===== config.mk =====
export PLATFORM = ihp-sg13g2
export DESIGN_NAME = conv_cycle_scheduler_flat
export DESIGN_NICKNAME = d
export VERILOG_FILES = /design/src/rtl/seq_decomp_pkg.sv /design/src/rtl/conv_cycle_scheduler_if.sv /design/src/rtl/sample_timer.sv /design/src/rtl/conv_cycle_scheduler.sv /design/src/flat_wrapper.sv
export SDC_FILE = /design/constraint.sdc
export NUM_CORES = 1
export LEC_CHECK = 0
export BUFFER_PORTS_ARGS = -buffer_cell sg13g2_buf_2
export CORE_AREA = 20 20 162 165
export CTS_BUF_LIST = sg13g2_buf_4 sg13g2_buf_8 sg13g2_buf_16
export DETAILED_ROUTE_END_ITERATION = 8
export DIE_AREA = 0 0 182 185
export PLACE_DENSITY = 0.81
export SLEW_MARGIN = 40
export SYNTH_ARGS = -nofsm -noshare
export SYNTH_HDL_FRONTEND = slang
export SYNTH_SLANG_ARGS = --single-unit

===== constraint.sdc =====
create_clock -name clk -period 3 [get_ports clk]
set_clock_uncertainty 0.05 [all_clocks]
set_input_delay 0.6 -clock clk [delete_from_list [all_inputs] [get_ports clk]]
set_output_delay 0.6 -clock clk [all_outputs]
set_load 0.005 [all_outputs]

===== src/rtl/seq_decomp_pkg.sv =====
// Shared types and widths for the sequence decomposer datapath.
// State encoding for the per-sample conversion sequencer.
package seq_decomp_pkg;

  localparam int DATA_W     = 12;
  localparam int ADDR_W     = 4;
  localparam int MAX_DAC_CH = 4;
  localparam int CH_W       = $clog2(MAX_DAC_CH);

  typedef enum logic [2:0] {
    IDLE,
    WAIT_TICK,
    ADC,
    SCE,
    DAC,
    DAC_NEXT
  } state_e;

  function automatic logic is_phase(state_e s);
    return (s == ADC) || (s == SCE) || (s == DAC);
  endfunction

endpackage


===== src/rtl/conv_cycle_scheduler_if.sv =====
// Enable/done handshakes and data buses between the scheduler
// and the ADC boards, sequence engine and DAC writer.
interface conv_cycle_scheduler_if;
  import seq_decomp_pkg::*;

  logic                         adc_done_b1;
  logic                         adc_done_b2;
  logic                         adc_enable;
  logic                         sce_done;
  logic                         sce_enable;
  logic [MAX_DAC_CH*DATA_W-1:0] ch_data;
  logic                         dac_done;
  logic                         dac_enable;
  logic [DATA_W-1:0]            dac_data;
  logic [ADDR_W-1:0]            dac_address;

  modport master (
    input  adc_done_b1,
    input  adc_done_b2,
    output adc_enable,
    input  sce_done,
    output sce_enable,
    input  ch_data,
    input  dac_done,
    output dac_enable,
    output dac_data,
    output dac_address
  );

  modport slave (
    output adc_done_b1,
    output adc_done_b2,
    input  adc_enable,
    output sce_done,
    input  sce_enable,
    output ch_data,
    output dac_done,
    input  dac_enable,
    input  dac_data,
    input  dac_address
  );

endinterface


===== src/rtl/sample_timer.sv =====
// Free-running sample-period divider; tick marks the last clock
// of each period and the count is held at zero while stopped.
module sample_timer #(
  parameter int SAMPLE_DIV = 2500
) (
  input  logic clk,
  input  logic reset,
  input  logic run,
  output logic tick
);

  localparam int CW = $clog2(SAMPLE_DIV);
  localparam logic [CW-1:0] LAST = CW'(SAMPLE_DIV - 1);

  logic [CW-1:0] count_q;
  logic [CW-1:0] count_d;

  assign tick = run && (count_q == LAST);

  always_comb begin
    count_d = '0;
    if (run && !tick) begin
      count_d = count_q + 1'b1;
    end
  end

  always_ff @(posedge clk or posedge reset) begin
    if (reset) begin
      count_q <= '0;
    end else begin
      count_q <= count_d;
    end
  end

endmodule


===== src/rtl/conv_cycle_scheduler.sv =====
// Per-sample sequencer: ADC pair, sequence engine, then one DAC
// write per channel, with overrun and phase watchdog detection.
module conv_cycle_scheduler
  import seq_decomp_pkg::*;
#(
  parameter int SAMPLE_DIV    = 2500,
  parameter int NUM_DAC_CH    = 3,
  parameter int DAC_ADDR_BASE = 0,
  parameter int TIMEOUT_CYC   = 4096
) (
  input  logic                 clk,
  input  logic                 reset,
  input  logic                 run,
  input  logic                 err_clr,
  conv_cycle_scheduler_if.master bus,
  output logic                 busy,
  output logic                 overrun,
  output logic                 timeout_err,
  output logic [15:0]          cycle_count
);

  localparam int WD_W = $clog2(TIMEOUT_CYC + 1);
  localparam logic [WD_W-1:0]   WD_LAST   = WD_W'(TIMEOUT_CYC - 1);
  localparam logic [CH_W-1:0]   LAST_CH   = CH_W'(NUM_DAC_CH - 1);
  localparam logic [ADDR_W-1:0] ADDR_BASE = ADDR_W'(DAC_ADDR_BASE);

  state_e state_q;
  state_e state_d;

  logic b1_q;
  logic b1_d;
  logic b2_q;
  logic b2_d;

  logic [DATA_W-1:0] snap_q [MAX_DAC_CH];
  logic [DATA_W-1:0] snap_d [MAX_DAC_CH];

  logic [CH_W-1:0]   k_q;
  logic [CH_W-1:0]   k_d;
  logic [DATA_W-1:0] dac_data_q;
  logic [DATA_W-1:0] dac_data_d;
  logic [ADDR_W-1:0] dac_addr_q;
  logic [ADDR_W-1:0] dac_addr_d;
  logic [WD_W-1:0]   wd_q;
  logic [WD_W-1:0]   wd_d;
  logic [15:0]       cnt_q;
  logic [15:0]       cnt_d;
  logic              ovr_q;
  logic              ovr_d;
  logic              terr_q;
  logic              terr_d;

  logic tick;
  logic phase;
  logic wd_expired;
  logic timeout_set;

  sample_timer #(
    .SAMPLE_DIV(SAMPLE_DIV)
  ) u_timer (
    .clk  (clk),
    .reset(reset),
    .run  (run),
    .tick (tick)
  );

  assign phase      = is_phase(state_q);
  assign wd_expired = phase && (wd_q == WD_LAST);
  assign busy       = (state_q != IDLE) && (state_q != WAIT_TICK);

  assign bus.adc_enable  = (state_q == ADC);
  assign bus.sce_enable  = (state_q == SCE);
  assign bus.dac_enable  = (state_q == DAC);
  assign bus.dac_data    = dac_data_q;
  assign bus.dac_address = dac_addr_q;

  assign overrun     = ovr_q;
  assign timeout_err = terr_q;
  assign cycle_count = cnt_q;

  always_comb begin
    state_d     = state_q;
    b1_d        = b1_q;
    b2_d        = b2_q;
    snap_d      = snap_q;
    k_d         = k_q;
    dac_data_d  = dac_data_q;
    dac_addr_d  = dac_addr_q;
    cnt_d       = cnt_q;
    timeout_set = 1'b0;

    unique case (state_q)
      IDLE: begin
        if (run) state_d = WAIT_TICK;
      end
      WAIT_TICK: begin
        if (!run) begin
          state_d = IDLE;
        end else if (tick) begin
          state_d = ADC;
        end
      end
      ADC: begin
        // boards may finish on different cycles
        b1_d = b1_q | bus.adc_done_b1;
        b2_d = b2_q | bus.adc_done_b2;
        if (b1_d && b2_d) begin
          state_d = SCE;
          b1_d    = 1'b0;
          b2_d    = 1'b0;
        end
      end
      SCE: begin
        if (bus.sce_done) begin
          for (int i = 0; i < MAX_DAC_CH; i++) begin
            snap_d[i] = bus.ch_data[i*DATA_W +: DATA_W];
          end
          k_d        = '0;
          dac_data_d = snap_d[0];
          dac_addr_d = ADDR_BASE;
          state_d    = DAC;
        end
      end
      DAC: begin
        if (bus.dac_done) state_d = DAC_NEXT;
      end
      DAC_NEXT: begin
        if (k_q < LAST_CH) begin
          k_d        = k_q + 1'b1;
          dac_data_d = snap_q[k_d];
          dac_addr_d = ADDR_BASE + ADDR_W'(k_d);
          state_d    = DAC;
        end else begin
          cnt_d   = cnt_q + 1'b1;
          state_d = run ? WAIT_TICK : IDLE;
        end
      end
      default: state_d = IDLE;
    endcase

    // a stalled phase abandons the cycle without counting it
    if (wd_expired) begin
      timeout_set = 1'b1;
      b1_d        = 1'b0;
      b2_d        = 1'b0;
      state_d     = run ? WAIT_TICK : IDLE;
    end
  end

  always_comb begin
    wd_d = '0;
    if (phase && (state_d == state_q)) begin
      wd_d = wd_q + 1'b1;
    end
    ovr_d  = (ovr_q && !err_clr) || (tick && busy);
    terr_d = (terr_q && !err_clr) || timeout_set;
  end

  always_ff @(posedge clk or posedge reset) begin
    if (reset) begin
      state_q    <= IDLE;
      b1_q       <= 1'b0;
      b2_q       <= 1'b0;
      snap_q     <= '{default: '0};
      k_q        <= '0;
      dac_data_q <= '0;
      dac_addr_q <= '0;
      wd_q       <= '0;
      cnt_q      <= '0;
      ovr_q      <= 1'b0;
      terr_q     <= 1'b0;
    end else begin
      state_q    <= state_d;
      b1_q       <= b1_d;
      b2_q       <= b2_d;
      snap_q     <= snap_d;
      k_q        <= k_d;
      dac_data_q <= dac_data_d;
      dac_addr_q <= dac_addr_d;
      wd_q       <= wd_d;
      cnt_q      <= cnt_d;
      ovr_q      <= ovr_d;
      terr_q     <= terr_d;
    end
  end

endmodule

===== src/flat_wrapper.sv =====
// flat-port wrapper written by rule: the top's interface ports become plain ports
module conv_cycle_scheduler_flat import seq_decomp_pkg::*;
#(
  parameter int SAMPLE_DIV    = 2500,
  parameter int NUM_DAC_CH    = 3,
  parameter int DAC_ADDR_BASE = 0,
  parameter int TIMEOUT_CYC   = 4096
)
  (clk, reset, run, err_clr, busy, overrun, timeout_err, cycle_count, bus_adc_done_b1, bus_adc_done_b2, bus_adc_enable, bus_sce_done, bus_sce_enable, bus_ch_data, bus_dac_done, bus_dac_enable, bus_dac_data, bus_dac_address);
  conv_cycle_scheduler_if bus_i ();
  input  logic clk;
  input  logic reset;
  input  logic run;
  input  logic err_clr;
  output logic busy;
  output logic overrun;
  output logic timeout_err;
  output logic [15:0] cycle_count;
  input wire logic [$bits(bus_i.adc_done_b1)-1:0] bus_adc_done_b1;
  input wire logic [$bits(bus_i.adc_done_b2)-1:0] bus_adc_done_b2;
  output wire logic [$bits(bus_i.adc_enable)-1:0] bus_adc_enable;
  input wire logic [$bits(bus_i.sce_done)-1:0] bus_sce_done;
  output wire logic [$bits(bus_i.sce_enable)-1:0] bus_sce_enable;
  input wire logic [$bits(bus_i.ch_data)-1:0] bus_ch_data;
  input wire logic [$bits(bus_i.dac_done)-1:0] bus_dac_done;
  output wire logic [$bits(bus_i.dac_enable)-1:0] bus_dac_enable;
  output wire logic [$bits(bus_i.dac_data)-1:0] bus_dac_data;
  output wire logic [$bits(bus_i.dac_address)-1:0] bus_dac_address;
  assign bus_i.adc_done_b1 = bus_adc_done_b1;
  assign bus_i.adc_done_b2 = bus_adc_done_b2;
  assign bus_adc_enable = bus_i.adc_enable;
  assign bus_i.sce_done = bus_sce_done;
  assign bus_sce_enable = bus_i.sce_enable;
  assign bus_i.ch_data = bus_ch_data;
  assign bus_i.dac_done = bus_dac_done;
  assign bus_dac_enable = bus_i.dac_enable;
  assign bus_dac_data = bus_i.dac_data;
  assign bus_dac_address = bus_i.dac_address;
  conv_cycle_scheduler #(.SAMPLE_DIV(SAMPLE_DIV), .NUM_DAC_CH(NUM_DAC_CH), .DAC_ADDR_BASE(DAC_ADDR_BASE), .TIMEOUT_CYC(TIMEOUT_CYC)) u_core (.clk(clk), .reset(reset), .run(run), .err_clr(err_clr), .bus(bus_i), .busy(busy), .overrun(overrun), .timeout_err(timeout_err), .cycle_count(cycle_count));
endmodule

# --- After elaboration in Yosys (flattened, before gate mapping) ---
# Index checks and enable logic that the tools add are counted.
word_totals:
  regBits: 114
  in_bits: 56
  output_inout_bits: 38
  elab_cells: 89
classes:
  addsub: 4
  magnitude_cmp: 2
  n_eq_ne: 11
  mux: 31
  n_bitwise: 4
  reduce_logical: 22
ops:
  columns: ["cell", "n"]
  rows:
  - ["$mux W12", 5]
  - ["$bmux W12 S2", 1]
  - ["$mux W3", 8]
  - ["$pmux W12 S2", 1]
  - ["$pmux W3 S6", 1]
  - ["$add A16 B1 Y16 const B", 1]
  - ["$add A13 B1 Y13 const B", 1]
  - ["$eq A13 B12 Y1 const B", 1]
  - ["$mux W13", 1]
  - ["$add A12 B1 Y12 const B", 1]
  - ["$eq A12 B12 Y1 const B", 1]
  - ["$logic_and A1 B1 Y1", 9]
  - ["$mux W1", 8]
  - ["$mux W4", 2]
  - ["$pmux W4 S2", 1]
  - ["$eq A3 B2 Y1 const B", 2]
  - ["$eq A3 B3 Y1 const B", 2]
  - ["$logic_or A1 B1 Y1", 4]
  - ["$mux W2", 2]
  - ["$pmux W2 S2", 1]
  - ["$reduce_and A2 Y1", 2]
  - ["$reduce_bool A2 Y1", 2]
  - ["$eq A3 B1 Y1 const B", 1]
  - ["$eq A3 B3 Y1", 1]
  - ["other kinds (13)", 15]

# --- Longest topological paths before layout ---
# Gate-level depths: netlist of run 1.
depth:
  ltp_word: 9
  ltp_mapped: 9
  ltp_nobuf: 5

# --- Cells and area by module ---
# Synthesis of run 1 repeated with hierarchy kept, for this count alone.
hier_totals:
  cells_unflattened: 451
  hier_area_um2: 9009.9
by_module_without_submodules:
  columns: ["mod", "instances", "cells_per_inst", "area_per_inst_um2", "seq_area_each_um2"]
  rows:
  - ["conv_cycle_scheduler", 1, 389, 7932.1, 4800.9]
  - ["sample_timer", 1, 62, 1077.8, 587.9]

# --- Worst setup path before layout of run 1 ---
# No wires, ideal clock.
synth_path:
  kind: "in2reg"
  startpoint: "input bus_sce_done"
  endpoint: "register u_core.snap_q[23] in the netlist's numbering"
  setup_time_ns: 0.122
  arrival_time_ns: 1.232
  required_ns: 2.828
  path_slack_ns: 1.597
  stages: 5
  path_buffers: 2
  path_cell_list: "nand2_1 nor2_2 buf_2 buf_2 mux2_1"
synth_between:
  elab_chain_len: 1
synth_lines:
  columns: ["item", "line", "source"]
  rows:
  - ["start: declaration", "flat_wrapper.sv:22", "input wire logic [$bits(bus_i.sce_done)-1:0] bus_sce_done;"]
  - ["$reduce_and A2 Y1 (no line)", null, null]
  - ["end signal: assignment", "conv_cycle_scheduler.sv:176", "snap_q <= snap_d;"]
  - ["end: declaration", "conv_cycle_scheduler.sv:35", "logic [DATA_W-1:0] snap_q [MAX_DAC_CH];"]
# Every way passes these cells.
# A chain may end at the register's enable or synchronous reset.

# --- Worst setup path in the final report of run 1 ---
layout_path:
  startpoint: "register u_core.state_q[2]"
  endpoint: "output bus_adc_enable"
layout_between:
  elab_chain_len: 1
layout_lines:
  columns: ["item", "line", "source"]
  rows:
  - ["start: declaration", "conv_cycle_scheduler.sv:27", "state_e state_q;"]
  - ["start signal: assignment", "conv_cycle_scheduler.sv:173", "state_q <= state_d;"]
  - ["$eq A3 B2 Y1", "conv_cycle_scheduler.sv:71", "assign bus.adc_enable = (state_q == ADC);"]
  - ["end: declaration", "flat_wrapper.sv:21", "output wire logic [$bits(bus_i.adc_enable)-1:0] bus_adc_enable;"]
# Every way passes these cells.

==> impl_metrics.yaml, run 1 <==
routing:
  routed-wl-metal3_um: 7210
  metal2_length_um: 8770
  route.metal4.wl_um: 325
  vias: 3415
  post-route-drc-count: 0
  post_detailed_route_via_to_cell_ratio: 6.16
  drt_first_iter_violations: 159
  avgRoutedWirePerCell_um: 29.4
  antenna_violating_nets_post_route: 0
  detail_route.wirelength_um: 16300
  drt-pass1-iter-count: 4
sta:
  worstMarginPinSlew_ps: 484
  max_clock_freq_ghz: 0.542
  finalSetupViolCount: 0
  pins_over_their_fanout_limit: 1
  period_share_pct: 61.5
  rsz0062_at_grt: "no"
  timing.final.hold_violations: 0
  fin_crit_ps: 1850
  setup-tns-final_ps: 0
  max-slew-margin-rel_pct: 80.7
  timing.final.max_slew_violations: 0
  holdWs_ps: 234
worst_setup_path:
  cp_cell_sequence: "buf_1, nand2b_2, buf_1, nor2_1, buf_2"
  timing.critical_path.mode_cell: "sg13g2_buf_1"
  setup.worst_path.class: "flop to output port"
  end_kind: "output port"
  cp.arrival_ps: 1200
  cp_slowest_stage_delay_ps: 180
  critical_path.startpoint_type: "flop"
  required_ps: 2350
  critical_path_peak_fanout: 8
  crit_path_top_delay_cell: "sg13g2_dfrbpq_1"
clock_network:
  cts.repair_timing.setup_buffer_count: 0
  htree_num_levels: 4
  cts_buffer_depth: 2
  cts.clk_slew.worst_paths_ps: 30
  tritoncts: "done"
  clkSinkCount: 110
  cts.root.buffer_cell: "sg13g2_buf_8"
  tritoncts.num_buffers: 17
  clk-insertion-delay-late_ps: 300
  postCtsHoldBufs: 0
  cts-resized-gates: 0
cells_and_area:
  final_cell_count_no_fill: 554
  multi_input_area_um2: 3500
  area.growth.synth_to_final_pct: 16.8
  layout_cell_share_with_drive_strength_beyond_1_pct: 20.8
  fillers: 1017
  design.final.nets: 610
  antenna-diode-count: 0
  seqCellArea_um2: 5390
synthesis:
  ys_types: 34
  netlist_area_pre_place_um2: 9300
  yosys-top-cells-area: "sg13g2_dfrbpq_1 (58%), sg13g2_mux2_1 (9.6%), sg13g2_mux4_1 (4.9%), sg13g2_nor2_1 (3.4%), sg13g2_xnor2_1 (3.4%)"
  synth_top_area_share_pct: 58.0
  mean_instance_size_in_the_synthesized_netlist_um2: 21.5
  yosysTopAreaCell: "sg13g2_dfrbpq_1"
  ys_ff_latch: 110
  ys.flop_type: "sg13g2_dfrbpq_1"
  synth_sequential_area_ratio_pct: 58.0
  synthesis.instances: 433
  total_number_of_yosys_warnings: 1
grt:
  track_usage_pct: 6.74
  globalRouteOverflowTotal: 0
  number_of_global_route_vias_before_repair: 3755
  first_pass_grt_wire_length_um: 25500
  grt_start_max_net_pins: 17
  antenna_found_initial: 0
place:
  gp_routability_congestion: 0.576
  hpwlAfterDp_um: 13000
  place.detailed.instances: 535
  io_buffers: 91
floorplanning:
  chipHeight_um: 185
  ioPinCount: 94
  tap_cells: 0
  num_rows: 37
  core_box_area_um2: 19800
  initial_utilization_pct: 47.0
  die_area_um2: 33700
  die_w_um: 182
worst_hold_path:
  worstHoldPathType: "flop to flop"
run_status:
  failing_checks: "fanout limit"
  result_of_the_run: "finished with violations"
pwr:
  ir_drop_mv: 2.83
  p_per_area_nw_per_um2: 312
  leak_uw: 0.633
  total_power_uw: 3390
run:
  maxCapViolations: 0
-- cell usage after synthesis, drive strengths merged, types with 2 or more instances --
cell,instances
or3,2
xor2,17
a21oi,12
mux4,12
nand4,6
xnor2,22
and4,4
buf,28
nand2,25
nor2b,11
and2,2
mux2,49
and3,4
o21ai,17
nor2,47
dfrbpq,110
nand3,14
nand2b,4
nor3,17
inv,18
or2,2
a21o,2
nor4,4
-- layout by cell type (no fill, tap or decap), drive strengths merged, types with 6 or more instances in the layout --
master / instances
buf: 146
dfrbpq: 110
mux2: 49
nor2: 47
nand2: 25
xnor2: 22
inv: 20
o21ai: 17
xor2: 17
nor3: 17
nand3: 14
mux4: 12
a21oi: 12
nor2b: 11
nand4: 6
-- final cells by class --
class / count / area share, %
tie: 2 / 0.134
timing repair buffer: 129 / 10.1
clock buffer: 17 / 6.90
inverter: 18 / 0.902
multi-input combinational: 276 / 32.2
clock inverter: 2 / 0.100
sequential: 110 / 49.6
-- path summary, 6_finish.rpt --
| kind | endpoint | cells after the start | startpoint | slack, ps |
|---|---|---|---|---|
| setup / recovery | bus_adc_enable | 5 | u_core.state_q[2] | 1150 |
| hold / removal | u_core.bus.dac_data[10] | 2 | u_core.bus.dac_data[10] | 230 |
| setup reg to reg | u_core.cycle_count[12] | 6 | u_core.state_q[2] | 1170 |
| hold reg to reg | u_core.bus.dac_data[10] | 2 | u_core.bus.dac_data[10] | 230 |
| max in group asynchronous | u_core.snap_q[40] | 5 | reset | 1540 |
| min in group asynchronous | u_core.snap_q[14] | 2 | reset | 580 |
-- layer usage --
| metal | vias up | track usage, % | share of wire, % |
|---|---|---|---|
| Metal1 | 1814 | - | - |
| Metal2 | 1554 | 17.0 | 54 |
| Metal3 | 47 | 10.7 | 44 |
| Metal4 | 0 | 0.0814 | 2.0 |
| Metal5 | - | 0 | 0 |
-- through the flow --
step / instance area, um2 / util (%) / setup WS [ps]
3_3_place_gp: 10100 / 51.0 / 1230
3_5_place_dp: 10100 / 51.0 / 1150
6_report: 10900 / 54.8 / 1150
2_1_floorplan: 9310 / - / 254
5_1_grt: 10900 / 54.8 / 989
4_1_cts: 10900 / 54.8 / 1130
-- logic make-up after synthesis --
group                  Yosys count  share of synthesized area (%)
AND/OR/NAND/NOR                143                           13.7
flip-flops                     110                           58.0
multiplexers                    61                           14.5
buffers and inverters           46                           4.35
XOR/XNOR                        39                           6.09
AO/OA/AOI/OAI                   33                           3.38
other                            1                         0.0780
-- critical path: cells and delay by family, from the launching register on --
family / cells / cell delay, ps
buf+inv: 3 / 430
simple gates: 2 / 290
flops: 1 / 180
-- flip-flops by register name (all words and copies together), names as in the netlist --
signal / count
u_core.timeout_err: 1
u_core.overrun: 1
u_core.cycle_count: 16
u_core.u_timer.count_q: 12
u_core.wd_q: 13
u_core.b1_q: 1
u_core.bus.dac_data: 12
u_core.state_q: 3
u_core.b2_q: 1
u_core.bus.dac_address: 2
u_core.snap_q: 48
-- report_power, final --
group	total, uW	internal (uW)	switching [uW]
clock	1200	800	395
sequential	2050	2030	20.1
combinational	147	76.3	70.9
No activity file was read; power rests on OpenSTA's default activity.
==> run 2, diff against run 1 <==
Settings changed: PLACE_DENSITY 0.81 to 0.83.
Clock period 3 ns to 1.5 ns, I/O delays scaled along.
==> run 2 against run 1 <==
Compared with the run above: the flow still finishes with violations (fanout limit); clock power up 100%; non-clock buffer count up 18; combinational power up 110%; die area unchanged; cell count up 3.2%; register-to-register slack worse by 1100 ps; utilization up 0.98 points; critical endpoint is now u_core.bus.dac_data[5].
==> impl_metrics.yaml, run 2 (synthesis results as in run 1) <==
clock_network:
  clkSinkCount: 110
  cts.root.buffer_cell: "sg13g2_buf_8"
  cts_buffer_depth: 2
  tritoncts: "done"
  clk-insertion-delay-late_ps: 300
  cts.repair_timing.setup_buffer_count: 0
  htree_num_levels: 4
  cts.clk_slew.worst_paths_ps: 30
  tritoncts.num_buffers: 17
  postCtsHoldBufs: 0
  cts-resized-gates: 0
pwr:
  p_per_area_nw_per_um2: 616
  leak_uw: 0.622
  ir_drop_mv: 10.6
cells_and_area:
  layout_cell_share_with_drive_strength_beyond_1_pct: 21.7
  layout.cell_area.non_filler_um2: 11100
  largest_reg_flops: 48
  largest_register: "u_core.snap_q"
  mostFrequentLayoutCells: "sg13g2_dfrbpq_1 (110), sg13g2_buf_2 (96), sg13g2_mux2_1 (49)"
  area.growth.synth_to_final_pct: 18.9
  fillers: 1012
  antenna-diode-count: 0
  design.final.nets: 628
  layout.cells.most_common: "sg13g2_dfrbpq_1"
routing:
  drt_first_iter_violations: 155
  detail_route.wirelength_um: 16500
  vias: 3465
  drt-pass1-iter-count: 4
  post-route-drc-count: 0
  avgRoutedWirePerCell_um: 28.8
  post_detailed_route_via_to_cell_ratio: 6.06
  antenna_violating_nets_post_route: 0
worst_hold_path:
  worstHoldPathType: "input port to flop"
worst_setup_path:
  critical_path_peak_fanout: 8
  setup.worst_path.class: "flop to flop"
  worst-r2r-cell-count: 7
  end_kind: "flop"
  reg2reg_from: "u_core.state_q[2]"
  r2r_setup_slack_ps: 80
  worst_setup_path_endpoint: "u_core.bus.dac_data[5]"
  cp.arrival_ps: 1520
  crit_path_start: "u_core.state_q[2]"
  r2r_end: "u_core.bus.dac_data[5]"
  required_ps: 1610
  critical_path.startpoint_type: "flop"
floorplanning:
  tap_cells: 0
  chipHeight_um: 185
  core_box_area_um2: 19800
  num_rows: 37
  initial_utilization_pct: 47.0
  ioPinCount: 94
  die_area_um2: 33700
  die_w_um: 182
sta:
  pins_over_their_fanout_limit: 1
  max-slew-margin-rel_pct: 83.8
  max_clock_freq_ghz: 0.706
  worstMarginPinSlew_ps: 407
  period_share_pct: 94.4
  timing.final.max_slew_violations: 0
  timing.final.hold_violations: 0
  fin_crit_ps: 1420
  finalSetupViolCount: 0
  setup-tns-final_ps: 0
  rsz0062_at_grt: "no"
grt:
  number_of_global_route_vias_before_repair: 3789
  antenna_found_initial: 0
  first_pass_grt_wire_length_um: 25600
  grt_start_max_net_pins: 17
  track_usage_pct: 6.76
  globalRouteOverflowTotal: 0
place:
  hpwlAfterDp_um: 13000
  io_buffers: 91
  dpl-instance-area_um2: 10300
  gp_routability_congestion: 0.560
run_status:
  result_of_the_run: "finished with violations"
  failing_checks: "fanout limit"
run:
  maxCapViolations: 0
## run 2: cell count changes in the layout (fill, tap and decap cells not counted)
cell          delta
sg13g2_buf_1    +10
sg13g2_buf_2     +5
sg13g2_buf_8     +3
sg13g2_inv_1     -1
sg13g2_inv_4     +1
## run 2: area by class of cell
cell class,count,area (um2),area share [%]
sequential,110,5390,48.7
multi-input combinational,276,3500,31.6
timing repair buffer,147,1290,11.7
clock buffer,17,749,6.78
inverter,18,103,0.936
tie,2,14.5,0.131
clock inverter,2,10.9,0.0985
## run 2: worst min path at each step
stage	slack, ps	cells after the start	startpoint	endpoint
6_report	120	2	err_clr	u_core.timeout_err
3_5_place_dp	220	1	u_core.cycle_count[15]	u_core.cycle_count[15]
2_1_floorplan	210	2	u_core.snap_q[43]	u_core.snap_q[43]
4_1_cts	110	2	err_clr	u_core.timeout_err
5_1_grt	100	2	err_clr	u_core.timeout_err
3_3_place_gp	220	1	u_core.cycle_count[15]	u_core.cycle_count[15]
## run 2: worst max-delay path: stages, from the launching register on
cell             delay, ps
sg13g2_dfrbpq_1        210
sg13g2_buf_1           140
sg13g2_nor2b_1          70
sg13g2_and2_1           80
sg13g2_o21ai_1         330
sg13g2_buf_1           250
sg13g2_nand2_1         100
sg13g2_o21ai_1          60
## run 2: routing by layer
metal | routed length (um) | share of wire [%] | up-vias | global-route usage (%)
Metal1 | - | - | 1854 | -
Metal2 | 9530 | 58 | 1584 | 17.8
Metal3 | 6860 | 42 | 27 | 10.2
Metal4 | 85 | 0.52 | 0 | 0
Metal5 | 0 | 0 | - | 0
## run 2: per-stage QoR
stage               hold WS (ps)  cells  util (%)  setup WS, ps  power (uW)
floorplan                    212    434         -           336        4280
global placement             217    553      52.0           169        4430
detailed placement           216    553      52.0           114        4450
CTS                          109    572      55.8          98.4        6840
global route                 102    572      55.8          8.46        6970
finish                       120    572      55.8          84.1        6810
## run 2: where the power goes
| group | switching [uW] | internal (uW) |
|---|---|---|
| sequential | 43.2 | 4060 |
| combinational | 145 | 159 |
| clock | 802 | 1600 |
| total | 991 | 5820 |
==> run 3, diff against run 2 <==
Settings changed: PLACE_DENSITY 0.83 to 0.81.
Clock period 1.5 ns to 1.6 ns, I/O delays scaled along.
==> run 3 against run 2 <==
Compared with the run above: the flow still finishes with violations (fanout limit); die area did not move; routed wire length fell by 1.0%; clock power decreased by 7%; count of clock-buffer cells in the layout stayed put; sequential power decreased by 6.3%; critical endpoint is now bus_adc_enable; combinational power shrank 7.2%; worst hold slack improved by 13 ps; critical path type is now flop to output port.
==> impl_metrics.yaml, run 3 (synthesis results as in run 1) <==
clock_network:
  clk-insertion-delay-late_ps: 290
  cts.clk_slew.worst_paths_ps: 30
  cts_buffer_depth: 2
  clkSinkCount: 110
  cts.repair_timing.setup_buffer_count: 0
  cts.root.buffer_cell: "sg13g2_buf_8"
  htree_num_levels: 4
  postCtsHoldBufs: 0
  tritoncts: "done"
  cts-resized-gates: 0
  tritoncts.num_buffers: 17
run_status:
  failing_checks: "fanout limit"
  result_of_the_run: "finished with violations"
cells_and_area:
  mostFrequentLayoutCells: "sg13g2_dfrbpq_1 (110), sg13g2_buf_2 (97), sg13g2_mux2_1 (49)"
  layout_cell_share_with_drive_strength_beyond_1_pct: 22.2
  fillers: 1008
  layout.cells.most_common: "sg13g2_dfrbpq_1"
  multi_input_area_um2: 3500
  largest_register: "u_core.snap_q"
  seqCellArea_um2: 5390
  largest_reg_flops: 48
  final_core_utilization_pct: 55.3
  design.final.nets: 619
  final_cell_count_no_fill: 563
  area.growth.synth_to_final_pct: 17.9
  antenna-diode-count: 0
routing:
  drt_first_iter_violations: 158
  detail_route.wirelength_um: 16300
  vias: 3472
  post-route-drc-count: 0
  drt-pass1-iter-count: 4
  antenna_violating_nets_post_route: 0
  post_detailed_route_via_to_cell_ratio: 6.17
  avgRoutedWirePerCell_um: 29.0
sta:
  max_clock_freq_ghz: 0.686
  timing.final.hold_violations: 0
  setup-tns-final_ps: 0
  timing.final.max_slew_violations: 0
  pins_over_their_fanout_limit: 1
  period_share_pct: 91.1
  fin_crit_ps: 1460
  max-slew-margin-rel_pct: 84.4
  rsz0062_at_grt: "no"
  holdWs_ps: 133
  finalSetupViolCount: 0
  worstMarginPinSlew_ps: 391
worst_setup_path:
  cp_slowest_stage_delay_ps: 220
  setup.worst_path.class: "flop to output port"
  cp.arrival_ps: 1090
  critical_path.startpoint_type: "flop"
  end_kind: "output port"
  critical_path_peak_fanout: 8
  required_ps: 1230
  cp_cell_sequence: "nand2b_2, buf_1, nor2_1, buf_2"
  crit_path_top_delay_cell: "sg13g2_dfrbpq_1"
floorplanning:
  initial_utilization_pct: 47.0
  core_box_area_um2: 19800
  die_w_um: 182
  chipHeight_um: 185
  ioPinCount: 94
  num_rows: 37
  tap_cells: 0
  die_area_um2: 33700
pwr:
  leak_uw: 0.629
  total_power_uw: 6360
  ir_drop_mv: 6.92
  internal-power_uw: 5450
  power.share.sequential_pct: 60.4
  net-switching-power_uw: 912
  share_clk_of_total_power_pct: 35.2
  portion_of_total_power_attributed_to_combinational_logic_pct: 4.4
  power_switching_share_pct: 14.3
  p_per_area_nw_per_um2: 581
grt:
  globalRouteOverflowTotal: 0
  first_pass_grt_wire_length_um: 25400
  grt_start_max_net_pins: 17
  number_of_global_route_vias_before_repair: 3697
  antenna_found_initial: 0
  track_usage_pct: 6.67
place:
  hpwlAfterDp_um: 13100
  io_buffers: 91
  gp_routability_congestion: 0.573
  place.detailed.instances: 544
run:
  maxCapViolations: 0
worst_hold_path:
  worstHoldPathType: "input port to flop"
## run 3: cell types whose count changed in the layout (fill, tap and decap cells not counted), sizes merged
cell,delta
buf,-9
## run 3: layout make-up
| class | count | share of cell area, % |
|---|---|---|
| timing repair buffer | 138 | 10.9 |
| multi-input combinational | 276 | 31.9 |
| clock inverter | 2 | 0.0993 |
| tie | 2 | 0.132 |
| inverter | 18 | 0.910 |
| clock buffer | 17 | 6.84 |
| sequential | 110 | 49.2 |
## run 3: per-layer routing
layer / track usage (%) / part of all wire, % / vias up / wire, um
Metal5: 0 / 0 / - / 0
Metal4: 0.122 / 2.0 / 0 / 320
Metal3: 10.3 / 43 / 58 / 7020
Metal2: 17.1 / 55 / 1572 / 8970
Metal1: - / - / 1842 / -
## run 3: worst paths after layout
check	endpoint	start	slack (ps)	cells after the start
worst max-delay path	bus_adc_enable	u_core.state_q[2]	140	4
worst min-delay path	u_core.timeout_err	err_clr	130	2
worst min register to register	u_core.cycle_count[15]	u_core.cycle_count[15]	230	1
worst max register to register	u_core.snap_q[37]	u_core.state_q[0]	170	5
max in group asynchronous	u_core.cycle_count[12]	reset	780	4
min in group asynchronous	u_core.cycle_count[1]	reset	220	2
## run 3: metrics by stage
step           setup slack, ps  cell area [um2]
3_3_place_gp               239            10200
2_1_floorplan             58.7             9310
5_1_grt                   32.8            11000
6_report                   142            11000
4_1_cts                    133            11000
3_5_place_dp               192            10200
## run 3: power groups by stage
stage	clock (uW)	combinational, uW	sequential [uW]
2_1_floorplan	0	142	3870
3_3_place_gp	0	276	3880
3_5_place_dp	0	284	3880
4_1_cts	2280	286	3840
5_1_grt	2370	307	3850
6_report	2240	282	3840
## run 3: critical path: cells and delay by family (launching register included)
kind                   cells  cell delay [ps]
flip-flops                 1              220
AND/OR/NAND/NOR            2              330
buffers and inverters      2              250
